--- config.mk ---
export PLATFORM = ihp-sg13g2
export DESIGN_NAME = sound_player
export DESIGN_NICKNAME = d
export VERILOG_FILES = /design/src/rtl/sound_pkg.sv /design/src/rtl/tone_divider.sv /design/src/rtl/sound_player.sv
export SDC_FILE = /design/constraint.sdc
export NUM_CORES = 1
export LEC_CHECK = 0
export ABC_AREA = 0
export BUFFER_PORTS_ARGS = -buffer_cell sg13g2_buf_1
export CAP_MARGIN = 20
export CORE_ASPECT_RATIO = 2
export CORE_MARGIN = 20
export CORE_UTILIZATION = 55
export DETAILED_ROUTE_END_ITERATION = 16
export PLACE_DENSITY_LB_ADDON = 0.08
export SLEW_MARGIN = 20
export SYNTH_ARGS = -nofsm -noshare
export SYNTH_HDL_FRONTEND = slang
export SYNTH_SLANG_ARGS = --single-unit
--- constraint.sdc ---
create_clock -name clk -period 1.95 [get_ports clk]
set_clock_uncertainty 0.05 [all_clocks]
set_input_delay 0.0975 -clock clk [delete_from_list [all_inputs] [get_ports clk]]
set_output_delay 0.0975 -clock clk [all_outputs]
set_load 0.05 [all_outputs]
--- src/rtl/sound_pkg.sv ---
// Shared definitions for the sound path: sound codes (also used by the animation)
// and the tone FSM state encoding.
package sound_pkg;

  localparam logic [1:0] STOP = 2'b00;
  localparam logic [1:0] PONG = 2'b01;
  localparam logic [1:0] PING = 2'b10;
  localparam logic [1:0] GO   = 2'b11;

  typedef enum logic [1:0] {
    IDLE   = 2'b00,
    TONE_A = 2'b01,
    TONE_B = 2'b10
  } state_e;

  function automatic int max3(input int a, input int b, input int c);
    int m;
    m = (a > b) ? a : b;
    return (m > c) ? m : c;
  endfunction

endpackage

--- src/rtl/tone_divider.sv ---
// Half-period counter producing a square-wave tone bit; reloaded with the
// selected half-period minus one on load or on every wrap.
module tone_divider #(
  parameter int W = 8
) (
  input  logic         clk,
  input  logic         clr,
  input  logic         load,
  input  logic         clear,
  input  logic         en,
  input  logic [W-1:0] reload,
  output logic         tone
);

  logic [W-1:0] cnt_q, cnt_d;
  logic         tone_q, tone_d;

  always_comb begin
    cnt_d  = cnt_q;
    tone_d = tone_q;
    if (load) begin
      cnt_d  = reload;
      tone_d = 1'b0;
    end else if (clear) begin
      cnt_d  = '0;
      tone_d = 1'b0;
    end else if (en) begin
      if (cnt_q == '0) begin
        cnt_d  = reload;
        tone_d = ~tone_q;
      end else begin
        cnt_d = cnt_q - W'(1);
      end
    end
  end

  always_ff @(posedge clk) begin
    if (clr) begin
      cnt_q  <= '0;
      tone_q <= 1'b0;
    end else begin
      cnt_q  <= cnt_d;
      tone_q <= tone_d;
    end
  end

  assign tone = tone_q;

endmodule

--- src/rtl/sound_player.sv ---
// Tone generator: plays ping, pong or go (ping then pong) for a fixed duration
// on a trigger; owns all audio timing so the animation stays clock-rate independent.
module sound_player
  import sound_pkg::*;
#(
  parameter int PING_HALF = 28409,
  parameter int PONG_HALF = 56818,
  parameter int DUR       = 2500000
) (
  input  logic       clk,
  input  logic       clr,
  input  logic [1:0] code_sound,
  input  logic       trigger,
  input  logic       mute,
  output logic       speaker,
  output logic       busy,
  output logic [1:0] active_code
);

  localparam int CW = $clog2(max3(PING_HALF, PONG_HALF, DUR));
  localparam logic [CW-1:0] PING_RELOAD = CW'(PING_HALF - 1);
  localparam logic [CW-1:0] PONG_RELOAD = CW'(PONG_HALF - 1);
  localparam logic [CW-1:0] DUR_RELOAD  = CW'(DUR - 1);

  state_e        state_q, state_d;
  logic [CW-1:0] dur_q, dur_d;
  logic [1:0]    code_q, code_d;
  logic          busy_q, busy_d;
  logic          div_load, div_clear, div_en;
  logic [CW-1:0] half_sel;
  logic          tone;

  always_comb begin
    state_d   = state_q;
    dur_d     = dur_q;
    code_d    = code_q;
    busy_d    = busy_q;
    div_load  = 1'b0;
    div_clear = 1'b0;
    div_en    = 1'b0;
    half_sel  = PING_RELOAD;
    if (trigger) begin
      if (code_sound == STOP) begin
        state_d   = IDLE;
        dur_d     = '0;
        code_d    = STOP;
        busy_d    = 1'b0;
        div_clear = 1'b1;
      end else begin
        state_d  = TONE_A;
        dur_d    = DUR_RELOAD;
        code_d   = code_sound;
        busy_d   = 1'b1;
        div_load = 1'b1;
        half_sel = (code_sound == PONG) ? PONG_RELOAD : PING_RELOAD;
      end
    end else if (state_q != IDLE) begin
      if (dur_q == '0) begin
        // Go chains into a pong segment; everything else ends here.
        if (state_q == TONE_A && code_q == GO) begin
          state_d  = TONE_B;
          dur_d    = DUR_RELOAD;
          div_load = 1'b1;
          half_sel = PONG_RELOAD;
        end else begin
          state_d   = IDLE;
          code_d    = STOP;
          busy_d    = 1'b0;
          div_clear = 1'b1;
        end
      end else begin
        dur_d    = dur_q - CW'(1);
        div_en   = 1'b1;
        half_sel = (state_q == TONE_B || code_q == PONG) ? PONG_RELOAD : PING_RELOAD;
      end
    end
  end

  always_ff @(posedge clk) begin
    if (clr) begin
      state_q <= IDLE;
      dur_q   <= '0;
      code_q  <= STOP;
      busy_q  <= 1'b0;
    end else begin
      state_q <= state_d;
      dur_q   <= dur_d;
      code_q  <= code_d;
      busy_q  <= busy_d;
    end
  end

  tone_divider #(.W(CW)) u_div (
    .clk    (clk),
    .clr    (clr),
    .load   (div_load),
    .clear  (div_clear),
    .en     (div_en),
    .reload (half_sel),
    .tone   (tone)
  );

  // Mute gates the pin only, so the tone phase keeps running underneath.
  assign speaker     = tone & ~mute;
  assign busy        = busy_q;
  assign active_code = code_q;

endmodule

Yosys cells after proc, flatten, opt, wreduce, memory -nomap -nowiden. Cells that the tools add are included.

Flip-flop bits (word level): 50. Input bits: 6. Output and inout bits: 4. Word-level logic and storage cells: 75.

$add $sub $neg: 2. Eq/ne operators: 7. Mux-type cells: 43. Bitwise operators: 3. Reduce and logical (&&, ||, !) cells: 14.

Operators with widths (count): $mux 22 (12); $mux 16 (4); $logic_not 22->1 (2); $sub 22x1->22 const B (2); $mux 1 (18); $mux 2 (9); $eq 2x1->1 const B (3); $reduce_and 2->1 (3); $reduce_bool 2->1 (3); $eq 2x2->1 const B (2); $ne 3x2->1 const B (1); $reduce_and 3->1 (1); $reduce_bool 3->1 (1); $reduce_or 3->1 (1); $logic_not 2->1 (1); $ne 2x2->1 const B (1); $not 1->1 (2); $and 1x1->1 (1); $logic_and 1x1->1 (1); $logic_or 1x1->1 (1).

Logic depth before layout (Yosys ltp). Gate-level depths: netlist (run 1).

Word-level depth: 10. Depth in mapped cells: 9.

Cells and area by module. Synthesis (run 1) repeated with hierarchy kept, for this count alone.

Cell total of the unflattened synthesis: 426. Area, all modules: 6087.1 um^2.

Modules (own cells, without submodules): tone_divider (instances 1, cells each 230, area each 3158.7 um^2, sequential area each 1126.7 um^2); sound_player (instances 1, cells each 196, area each 2928.4 um^2, sequential area each 1322.7 um^2).

Worst setup path before layout (run 1). No wires, ideal clock.

Path type: flip-flop to flip-flop. Start point: reg dur_q[0]. End point: reg dur_q[9]. Setup time: 122 ps. Data arrival time: 1385 ps. Slack: 393 ps. Cell stages (with the launch flop): 8. Path buffers: 1. Cells stage by stage: dfrbpq_1 -> nor4_2 -> nand4_1 -> o21ai_1 -> and2_1 -> buf_8 -> and3_1 -> mux2_1.

Word-level cells in the longest chain between the ends: 4. Elaborated cells between the ends (all ways): 7. Classes of those cells: 1 x add/sub; 1 x eq/ne; 3 x mux; 2 x reduce/logical.

Ends and longest elaborated chain: start, declared (RTL line sound_player.sv:26) `logic [CW-1:0] dur_q, dur_d;`; start signal, assigned (RTL line sound_player.sv:87) `dur_q <= dur_d;`; $sub 22x1->22 or $logic_not 22->1 (tied branches) (RTL line sound_player.sv:72, sound_player.sv:58); $mux 22 (RTL line sound_player.sv:58) `if (dur_q == '0) begin`; $mux 22 (RTL line sound_player.sv:57) `end else if (state_q != IDLE) begin`; $mux 22 (RTL line sound_player.sv:42) `if (trigger) begin`.

Several ways; a longest one is shown, not always the timed one. The select of a mux whose other input is x is not followed. A chain may end at the register's enable or synchronous reset.

Worst setup path after layout (run 1).
Start point: reg dur_q[6]. End point: reg u_div.cnt_q[10].

Word-level cells in the longest chain between the ends: 8. Elaborated cells between the ends (all ways): 18. Classes of those cells: 16 x mux; 2 x reduce/logical.

Ends and longest elaborated chain: $logic_not 22->1 (*) (RTL line sound_player.sv:58); $mux 22 (RTL line sound_player.sv:58); $mux 22 (RTL line sound_player.sv:57); $mux 22 (RTL line sound_player.sv:42); $mux 22 (RTL line tone_divider.sv:28) `if (cnt_q == '0) begin`; $mux 22 (RTL line tone_divider.sv:27) `end else if (en) begin`; $mux 22 (RTL line tone_divider.sv:24) `end else if (clear) begin`; $mux 22 (RTL line tone_divider.sv:21) `if (load) begin`; end signal, assigned (RTL line tone_divider.sv:42) `cnt_q <= cnt_d;`; end, declared (RTL line tone_divider.sv:15) `logic [W-1:0] cnt_q, cnt_d;`.

Every way passes the cells marked *; elsewhere a longest branch is shown, timed or not. The select of a mux whose other input is x is not followed.

==> flow_summary.ini, run 1 <==
[sta]
fmax_mhz = 560
finalSetupViolations = 0
relSlewSlack_pct = 82.5
rsz0062_at_grt = false
min_period_ns = 1.79
timing_hold_violations_final = 0
period_share_pct = 91.5
drv_fanout = 0
slew_violations = 0
worst_slack_ns = 0.165
finalSetupTns_ns = 0
tightest_slew_ns = 0.438

[routing]
wl_um = 11300
drc = 0
firstDrtPassIters = 5
drtIter0Drc = 247
metal3_length_um = 3550
wirelength_metal2_um = 6660
via_per_inst = 6.68
highest_layer = Metal5
wl_per_cell_um = 25.0
dr_total_vias = 3024
ant_nets = 0
wl_metal4_um = 1070

[grt]
globalRouteTotalUtil_pct = 8.02
antenna_found_initial = 0
grt_overflow = 0
grt_pass1_vias = 2698
grt_pass1_wl_um = 17600
grt_max_degree = 9

[clock_tree]
cts_tree = built
clock_path_buffers = 2
clk_pin_slew_ns = 0.05
cts_root_buf = buf_4
cts_buffers = 9
htreeDepth = 3
clkLatencyLatePin_ns = 0.24
cts_sinks = 50

[floorplan]
boundaryPins = 10
initial_core_util_pct = 57.5
die_y_um = 181
coreArea_um2 = 9540
die_w_um = 111
n_tap_cell = 0
dieArea_um2 = 20000
rows = 36

[setup_path]
crit_required_ns = 2.02
critPathLaunchType = flip-flop
r2r_cells = 7
cp.depth = 7
r2r_start = dur_q[6]$_SDFFE_PP0P_
crit_end = u_div.cnt_q[10]$_SDFFE_PP0P_
worstPathCellList = nor4_1, nand4_1, buf_1, nor4_1, nor2_1, nand2_1, o21ai_1
cp_slowest_stage_delay_ns = 0.32
critPathSlowestCell = nor4_1
path_max_fanout = 6
crit_path_end_kind = flip-flop
reg2reg_slack_ns = 0.16
cp_num_buf_inv = 1
crit_path_frequent_cell = nor4_1
crit_path_start = dur_q[6]$_SDFFE_PP0P_
critical_path.top_delay_family = simple AND/OR/NAND/NOR gates
critPathKind = reg -> reg
worstPathArrival_ns = 1.85
r2r_end = u_div.cnt_q[10]$_SDFFE_PP0P_

[synth]
ys_top_cells_by_area = dfrbpq_1 (45%), o21ai_1 (7.5%), nand3_1 (5.6%)
yosys.area.top_type = dfrbpq_1
synth_warnings = 1
yosysTopAreaCellShare_pct = 44.7
synth_seq_cells = 50
ys_dominant_reg_cell = dfrbpq_1
synth_most_common_cell = dfrbpq_1
syn_area_per_cell_um2 = 14.8
yosysSeqAreaShare_pct = 44.7
syn_area_um2 = 5480
yosys-top-cells-count = dfrbpq_1 (50), o21ai_1 (45), nand3_1 (34)
yosys.cell_types.count = 31
syn_inst = 370

[pwr]
power_density_nw_per_um2 = 380
leakage_nw = 235
vdd_ir_drop_max_v = 0.00233

[finish]
fin_nets = 455
post_route_cells_drive_above_1_share_pct = 3.09
antenna_cells = 0
final_util_pct = 63.7
syn2layout_area_growth_pct = 10.8

[min_path]
min_path_type = in -> reg

[placement]
dp_slack_ns = 0.185
dp_hpwl_um = 9000
io_buffers = 9
gp_congestion = 0.529

[status]
status = completed

[job]
maxCapViolCount = 0
==> timing repair <==
| item | 4_1_cts | 5_1_grt |
|---|---|---|
| hold buffers | 0 | 0 |
| setup buffers | 0 | 3 |
| endpoints found under the hold margin | 0 | 0 |
| resized for setup | 0 | 1 |
| setup endpoints to repair | 0 | 3 |
==> per-stage QoR <==
| step | total power (W) | std cells | cell area [um2] | hold WS [ns] |
|---|---|---|---|---|
| 2_1_floorplan | 0.00181 | 419 | 5840 | 0.185 |
| 3_3_place_gp | 0.00190 | 435 | 5880 | 0.240 |
| 3_5_place_dp | 0.00190 | 435 | 5880 | 0.246 |
| 4_1_cts | 0.00231 | 450 | 6040 | 0.0549 |
| 5_1_grt | 0.00240 | 453 | 6070 | 0.0619 |
| 6_report | 0.00231 | 453 | 6070 | 0.0721 |
==> layout by cell type (no fill, tap or decap), drive strengths merged, types with 10 or more instances in the layout <==
| cell | instances |
|---|---|
| o21ai | 45 |
| nor4 | 10 |
| dfrbpq | 50 |
| buf | 47 |
| nand2 | 27 |
| nor2 | 33 |
| tiehi | 50 |
| nor3 | 23 |
| nor2b | 11 |
| nand3 | 34 |
| a21oi | 32 |
| inv | 23 |
==> area by class of cell <==
| class | count | area [um2] |
|---|---|---|
| tie cells | 50 | 363 |
| inverters | 17 | 92.5 |
| multi-input cells | 283 | 2730 |
| clock inverters | 6 | 32.7 |
| flip-flops and latches | 50 | 2450 |
| fillers | 525 | 3460 |
| clock buffers | 9 | 131 |
| repair buffers | 38 | 278 |
==> where the power goes <==
part           total [W]  switching, W  internal [W]
combinational   0.000383      0.000250      0.000133
clock           0.000409      0.000229      0.000179
sequential       0.00152     0.0000460       0.00147
total            0.00231      0.000525       0.00178
==> state kept, by name, indices dropped and copies added (netlist names) <==
signal and count:
u_div.cnt_q 22, u_div.tone 1, busy 1, state_q 2
active_code 2, dur_q 22
==> cells by family (layout without fill, tap and decap cells) <==
family / count (synthesis) / after routing / share of synthesized area (%)
buffers and inverters: 36 / 70 / 5.53
xor gates and xnor gates: 11 / 11 / 2.91
muxes: 2 / 2 / 0.662
and+or+nand+nor: 180 / 180 / 30.2
other: 1 / 50 / 0.132
AOI/OAI and AO/OA: 90 / 90 / 15.9
DFF: 50 / 50 / 44.7
==> routing by layer <==
metal,GRT usage (%),up-vias
Metal3,8.50,165
Metal5,0,-
Metal4,0.615,3
Metal1,-,1473
Metal2,25.2,1383
==> how the worst min path moves through the flow <==
stage                     cells after the start                   start                           to  slack, ns
after floorplan                               2           code_sound[0]  active_code[0]$_SDFFE_PP0P_       0.19
after global placement                        2  dur_q[13]$_SDFFE_PP0P_       dur_q[13]$_SDFFE_PP0P_       0.24
after detailed placement                      2  dur_q[13]$_SDFFE_PP0P_       dur_q[13]$_SDFFE_PP0P_       0.25
after CTS                                     2                     clr       dur_q[17]$_SDFFE_PP0P_       0.05
after global routing                          2                     clr       dur_q[17]$_SDFFE_PP0P_       0.06
final                                         2                     clr       dur_q[12]$_SDFFE_PP0P_       0.07
==> worst register-to-register path, stage delays in order, from the launching register on <==
cell	delay (ns)
dfrbpq_1	0.22
nor4_1	0.28
nand4_1	0.21
buf_1	0.17
nor4_1	0.32
nor2_1	0.22
nand2_1	0.12
o21ai_1	0.08
(Power assumes the default switching activity.)
==> run 2, diff against run 1 <==
CAP_MARGIN = 0   (was 20)
CORE_UTILIZATION = 50   (was 55)
SYNTH_HIERARCHICAL = 1   (was not set)
==> run 2 against run 1 <==
Net effect: sequential share of layout area is 6.3 points lower; synthesized cell count rose by 15%; maximum frequency is 4.8% lower; first-iteration DRC count is 19% lower; final cell count grew 22%; design area is 19% higher; sequential power about the same; combinational power is 13% higher; setup slack worse by 0.090 ns; total power increased by 11%; largest cell class unchanged; largest power group unchanged.
==> flow_summary.ini, run 2 <==
[sta]
slew_violations = 0
min_period_ns = 1.88
drv_fanout = 0
hold_ws_ns = 0.0973
finalSetupViolations = 0
period_share_pct = 96.2
timing_hold_violations_final = 0
relSlewSlack_pct = 86.7
tightest_slew_ns = 0.335
fmax_mhz = 533

[routing]
metal3_length_um = 4070
drtIter0Drc = 199
drc = 0
firstDrtPassIters = 4
wl_metal4_um = 1060
wl_um = 12400
wirelength_metal2_um = 7240
ant_nets = 0
dr_total_vias = 3408
wl_per_cell_um = 22.3
via_per_inst = 6.15

[synth]
yosysTopAreaCellShare_pct = 40.2
ys_dominant_reg_cell = dfrbpq_1
yosys-top-cells-count = dfrbpq_1 (50), nor2_1 (44), o21ai_1 (43)
yosys.area.top_type = dfrbpq_1
synth_warnings = 4
syn_area_um2 = 6090
ys_top_cells_by_area = dfrbpq_1 (40%), o21ai_1 (6.4%), nor2_1 (5.2%)
synth_seq_cells = 50
yosysSeqAreaShare_pct = 40.2
syn_area_per_cell_um2 = 14.3
syn_inst = 426
synth_most_common_cell = dfrbpq_1
yosys.cell_types.count = 36

[grt]
grt_pass1_vias = 3073
grt_pass1_wl_um = 19300
antenna_found_initial = 0
globalRouteTotalUtil_pct = 7.51
grt_overflow = 0
grt_max_degree = 9

[clock_tree]
clock_path_buffers = 2
postCtsHoldBufs = 0
cts_buffers = 9
cts_root_buf = buf_8
cts_tree = built
clkLatencyLatePin_ns = 0.18
cts_sinks = 50
clk_pin_slew_ns = 0.03
htreeDepth = 3

[floorplan]
rows = 40
die_y_um = 196
coreArea_um2 = 11800
dieArea_um2 = 23100
boundaryPins = 10
die_w_um = 118
initial_core_util_pct = 51.8
n_tap_cell = 0

[min_path]
min_from = code_sound[0]
min_path_type = in -> reg

[pwr]
seq_power_share_pct = 59.2
clkPwrFrac_pct = 23.9
leakage_nw = 306
power_density_nw_per_um2 = 355
power_switching_w = 0.000569
vdd_ir_drop_max_v = 0.00305
power_frac_comb_pct = 16.9
p_int_w = 0.00199
p_sw_share_pct = 22.3

[finish]
syn2layout_area_growth_pct = 18.2
final_cell_mix = tiehi (58), buf_1 (56), dfrbpq_1 (50), o21ai_1 (43), nor2_1 (41)
reg_top3 = dur_q: 22 flops, u_div/cnt_q: 22 flops
antenna_cells = 0
fin_nets = 556
n_fill_cell = 680
layout.cells.non_filler = 554
post_route_cells_drive_above_1_share_pct = 6.86
final_common_cell = tiehi

[status]
status = completed

[placement]
io_buffers = 9
gp_congestion = 0.482
dp_hpwl_um = 9730
dpl.cell_count = 529

[setup_path]
worstPathArrival_ns = 1.89
crit_path_start = dur_q[1]$_SDFFE_PP0P_
crit_required_ns = 1.96
critPathKind = reg -> reg
path_max_fanout = 8
r2r_start = dur_q[1]$_SDFFE_PP0P_
crit_path_end_kind = flip-flop
critPathLaunchType = flip-flop

[job]
maxCapViolCount = 0
[run 2: changes by cell type after synthesis, moves of 6 or more]
cell / change
nand3_1: -16
nor2_1: +11
xor2_1: +10
a221oi_1: +9
nor4_1: +9
inv_1: +6
nand2b_1: +6
[run 2: cells by family after synthesis]
| kind of cell | share of synthesized area (%) |
|---|---|
| compound gates | 17.7 |
| simple gates | 30.3 |
| flops | 40.2 |
| buf+inv | 5.57 |
| xor+xnor | 5.25 |
| other cells | 0.358 |
| mux | 0.596 |
[run 2: layout make-up]
cell class	instances	area [um2]	share of cell area, %
Clock buffer	9	212	2.95
Clock inverter	6	32.7	0.454
Inverter	23	131	1.81
Multi-Input combinational cell	326	3310	46.0
Sequential cell	50	2450	34.0
Tie cell	73	530	7.36
Timing Repair Buffer	67	532	7.39
[run 2: power groups by stage]
stage                     combinational, W  clock (W)  sequential, W
final                             0.000432   0.000612        0.00151
after global routing              0.000478   0.000666        0.00152
after CTS                         0.000412   0.000632        0.00151
after detailed placement          0.000409          0        0.00153
after global placement            0.000407          0        0.00152
after floorplan                   0.000306          0        0.00152
[run 2: worst paths after layout]
path / end / slack, ns / cells past startpoint
hold / removal: active_code[0]$_SDFFE_PP0P_ / 0.1 / 3
setup / recovery: u_div/cnt_q[0]$_SDFFE_PP0P_ / 0.07 / 11
setup reg to reg: u_div/cnt_q[0]$_SDFFE_PP0P_ / 0.07 / 11
hold reg to reg: dur_q[9]$_SDFFE_PP0P_ / 0.25 / 2
[run 2: through the flow]
step	cell area [um2]	setup TNS (ns)	setup WS (ns)	util, %	total power [W]
global route	7200	-0.0227	-0.0132	61.2	0.00266
floorplan	6600	0	0.128	-	0.00182
finish	7200	0	0.0745	61.2	0.00256
CTS	7070	0	0.0214	60.2	0.00256
detailed placement	6820	-0.0286	-0.0223	58.0	0.00193
global placement	6820	-0.0602	-0.0435	58.0	0.00193
[run 2: layer usage]
layer,track usage (%),share of wire [%],vias to the layer above
Metal1,-,-,1729
Metal2,23.0,59,1506
Metal3,8.49,33,173
Metal4,0.406,8.6,0
Metal5,0,0,-
[run 2: what timing repair did]
item | 4_1_cts | 5_1_grt
setup buffers | 1 | 9
endpoints found under the setup margin | 5 | 26
endpoints found under the hold margin | 0 | 0
resized for setup | 0 | 15
pin swaps | 1 | 4
[run 2: critical path, cell delays in order, from the launching register on]
cell and delay [ns]:
dfrbpq_1 0.21, nor4_2 0.27, nand4_1 0.18, buf_1 0.11, nor2_2 0.10, nand2_2 0.08, o21ai_1 0.17, buf_4 0.19
buf_4 0.13, nor4_1 0.05, a221oi_1 0.16, nor2_1 0.05
==> run 3, diff against run 2 <==
CORE_UTILIZATION = 45   (was 50)
==> run 3 against run 2 <==
Net effect: sequential share of layout area fell by 0.48 points; combinational power grew 3%; highest routed layer is now Metal5; core utilization down 5.1 points; die area grew 8.0%; design area up 1.6%; critical path depth unchanged.
==> flow_summary.ini, run 3 (synthesized netlist as in run 2, its figures left out) <==
[status]
status = completed

[pwr]
leakage_nw = 377
power_density_nw_per_um2 = 354
vdd_ir_drop_max_v = 0.00488

[setup_path]
worstPathArrival_ns = 1.85
r2r_start = dur_q[1]$_SDFFE_PP0P_
crit_path_end_kind = flip-flop
critPathKind = reg -> reg
crit_required_ns = 1.94
reg2reg_slack_ns = 0.09
path_max_fanout = 6
crit_path_start = dur_q[1]$_SDFFE_PP0P_
critPathLaunchType = flip-flop

[grt]
grt_pass1_vias = 3144
grt_pass1_wl_um = 20200
grt_overflow = 0
grt_max_degree = 9
antenna_found_initial = 0
globalRouteTotalUtil_pct = 7.51

[sta]
fmax_mhz = 537
rsz0062_at_grt = false
timing_hold_violations_final = 0
tightest_slew_ns = 0.354
finalSetupViolations = 0
drv_fanout = 0
period_share_pct = 95.4
relSlewSlack_pct = 85.9
hold_ws_ns = 0.122
min_period_ns = 1.86
finalSetupTns_ns = 0
slew_violations = 0

[finish]
antenna_cells = 0
final_cell_mix = tiehi (58), buf_1 (53), dfrbpq_1 (48), o21ai_1 (43), nor2_1 (42)
fin_nets = 561
n_fill_cell = 797
syn2layout_area_growth_pct = 20.1
post_route_cells_drive_above_1_share_pct = 8.59
reg_top3 = dur_q: 22 flops, u_div/cnt_q: 22 flops
final_common_cell = tiehi

[routing]
drtIter0Drc = 290
dr_total_vias = 3417
wl_per_cell_um = 23.2
firstDrtPassIters = 5
via_per_inst = 6.11
wl_um = 13000
ant_nets = 0
drc = 0

[clock_tree]
clock_path_buffers = 2
postCtsHoldBufs = 0
cts_buffers = 9
clkLatencyLatePin_ns = 0.18
cts_root_buf = buf_8
cts_sinks = 50
htreeDepth = 3
clk_pin_slew_ns = 0.03
cts_tree = built

[floorplan]
die_w_um = 122
die_y_um = 204
boundaryPins = 10
dieArea_um2 = 25000
rows = 42
initial_core_util_pct = 46.7
n_tap_cell = 0
coreArea_um2 = 13000

[min_path]
min_from = code_sound[1]
min_path_type = in -> reg

[job]
maxCapViolCount = 0

[placement]
dp_hpwl_um = 10000
gp_congestion = 0.482
io_buffers = 9
==> run 3: metrics by stage <==
stage | utilization [%] | instance area, um2 | power, W | worst slack [ns] | instances
after floorplan | - | 6600 | 0.00182 | 0.128 | 496
after global placement | 53.3 | 6940 | 0.00195 | 0.00280 | 537
after detailed placement | 53.3 | 6940 | 0.00195 | -0.0231 | 537
after CTS | 55.3 | 7200 | 0.00259 | 0.0221 | 554
after global routing | 56.1 | 7310 | 0.00271 | 0.00162 | 559
final | 56.1 | 7310 | 0.00259 | 0.0894 | 559
==> run 3: worst paths after layout <==
check / end / depth (start not counted)
max: u_div/cnt_q[8]$_SDFFE_PP0P_ / 11
min: active_code[1]$_SDFFE_PP0P_ / 3
max reg2reg: u_div/cnt_q[8]$_SDFFE_PP0P_ / 11
min reg2reg: busy$_SDFFE_PP0P_ / 2
==> run 3: power by group <==
part	switching, W	internal, W
registers	0.0000457	0.00147
logic	0.000266	0.000180
clock network	0.000281	0.000349
==> run 3: repair_timing <==
action | CTS | global route
setup buffers | 2 | 5
resized for setup | 0 | 18
endpoints found under the setup margin | 2 | 20
pin swaps | 1 | 5
==> run 3: layout make-up <==
type	instances	area (um2)	share of cell area [%]
inverters	23	127	1.74
multi-input cells	326	3330	45.5
clock buffers	9	212	2.90
clock inverters	6	32.7	0.447
repair buffers	72	631	8.64
tie cells	73	530	7.25
flip-flops and latches	50	2450	33.5
==> run 3: routing by layer <==
metal,global-route usage [%],part of all wire [%],vias to the layer above,wire length (um)
Metal5,0,0.18,-,24
Metal2,21.9,60,1548,7740
Metal4,0.841,8.7,2,1130
Metal1,-,-,1735,-
Metal3,8.62,32,132,4100
==> run 3: critical path, stage by stage, from the launching register on <==
cell and delay [ns]:
dfrbpq_2 0.20, nor4_2 0.21, buf_2 0.15, and4_1 0.21, and3_1 0.15, nand2_1 0.09
a21oi_2 0.13, buf_2 0.14, buf_2 0.13, nor4_1 0.06, or2_1 0.11, a221oi_1 0.09
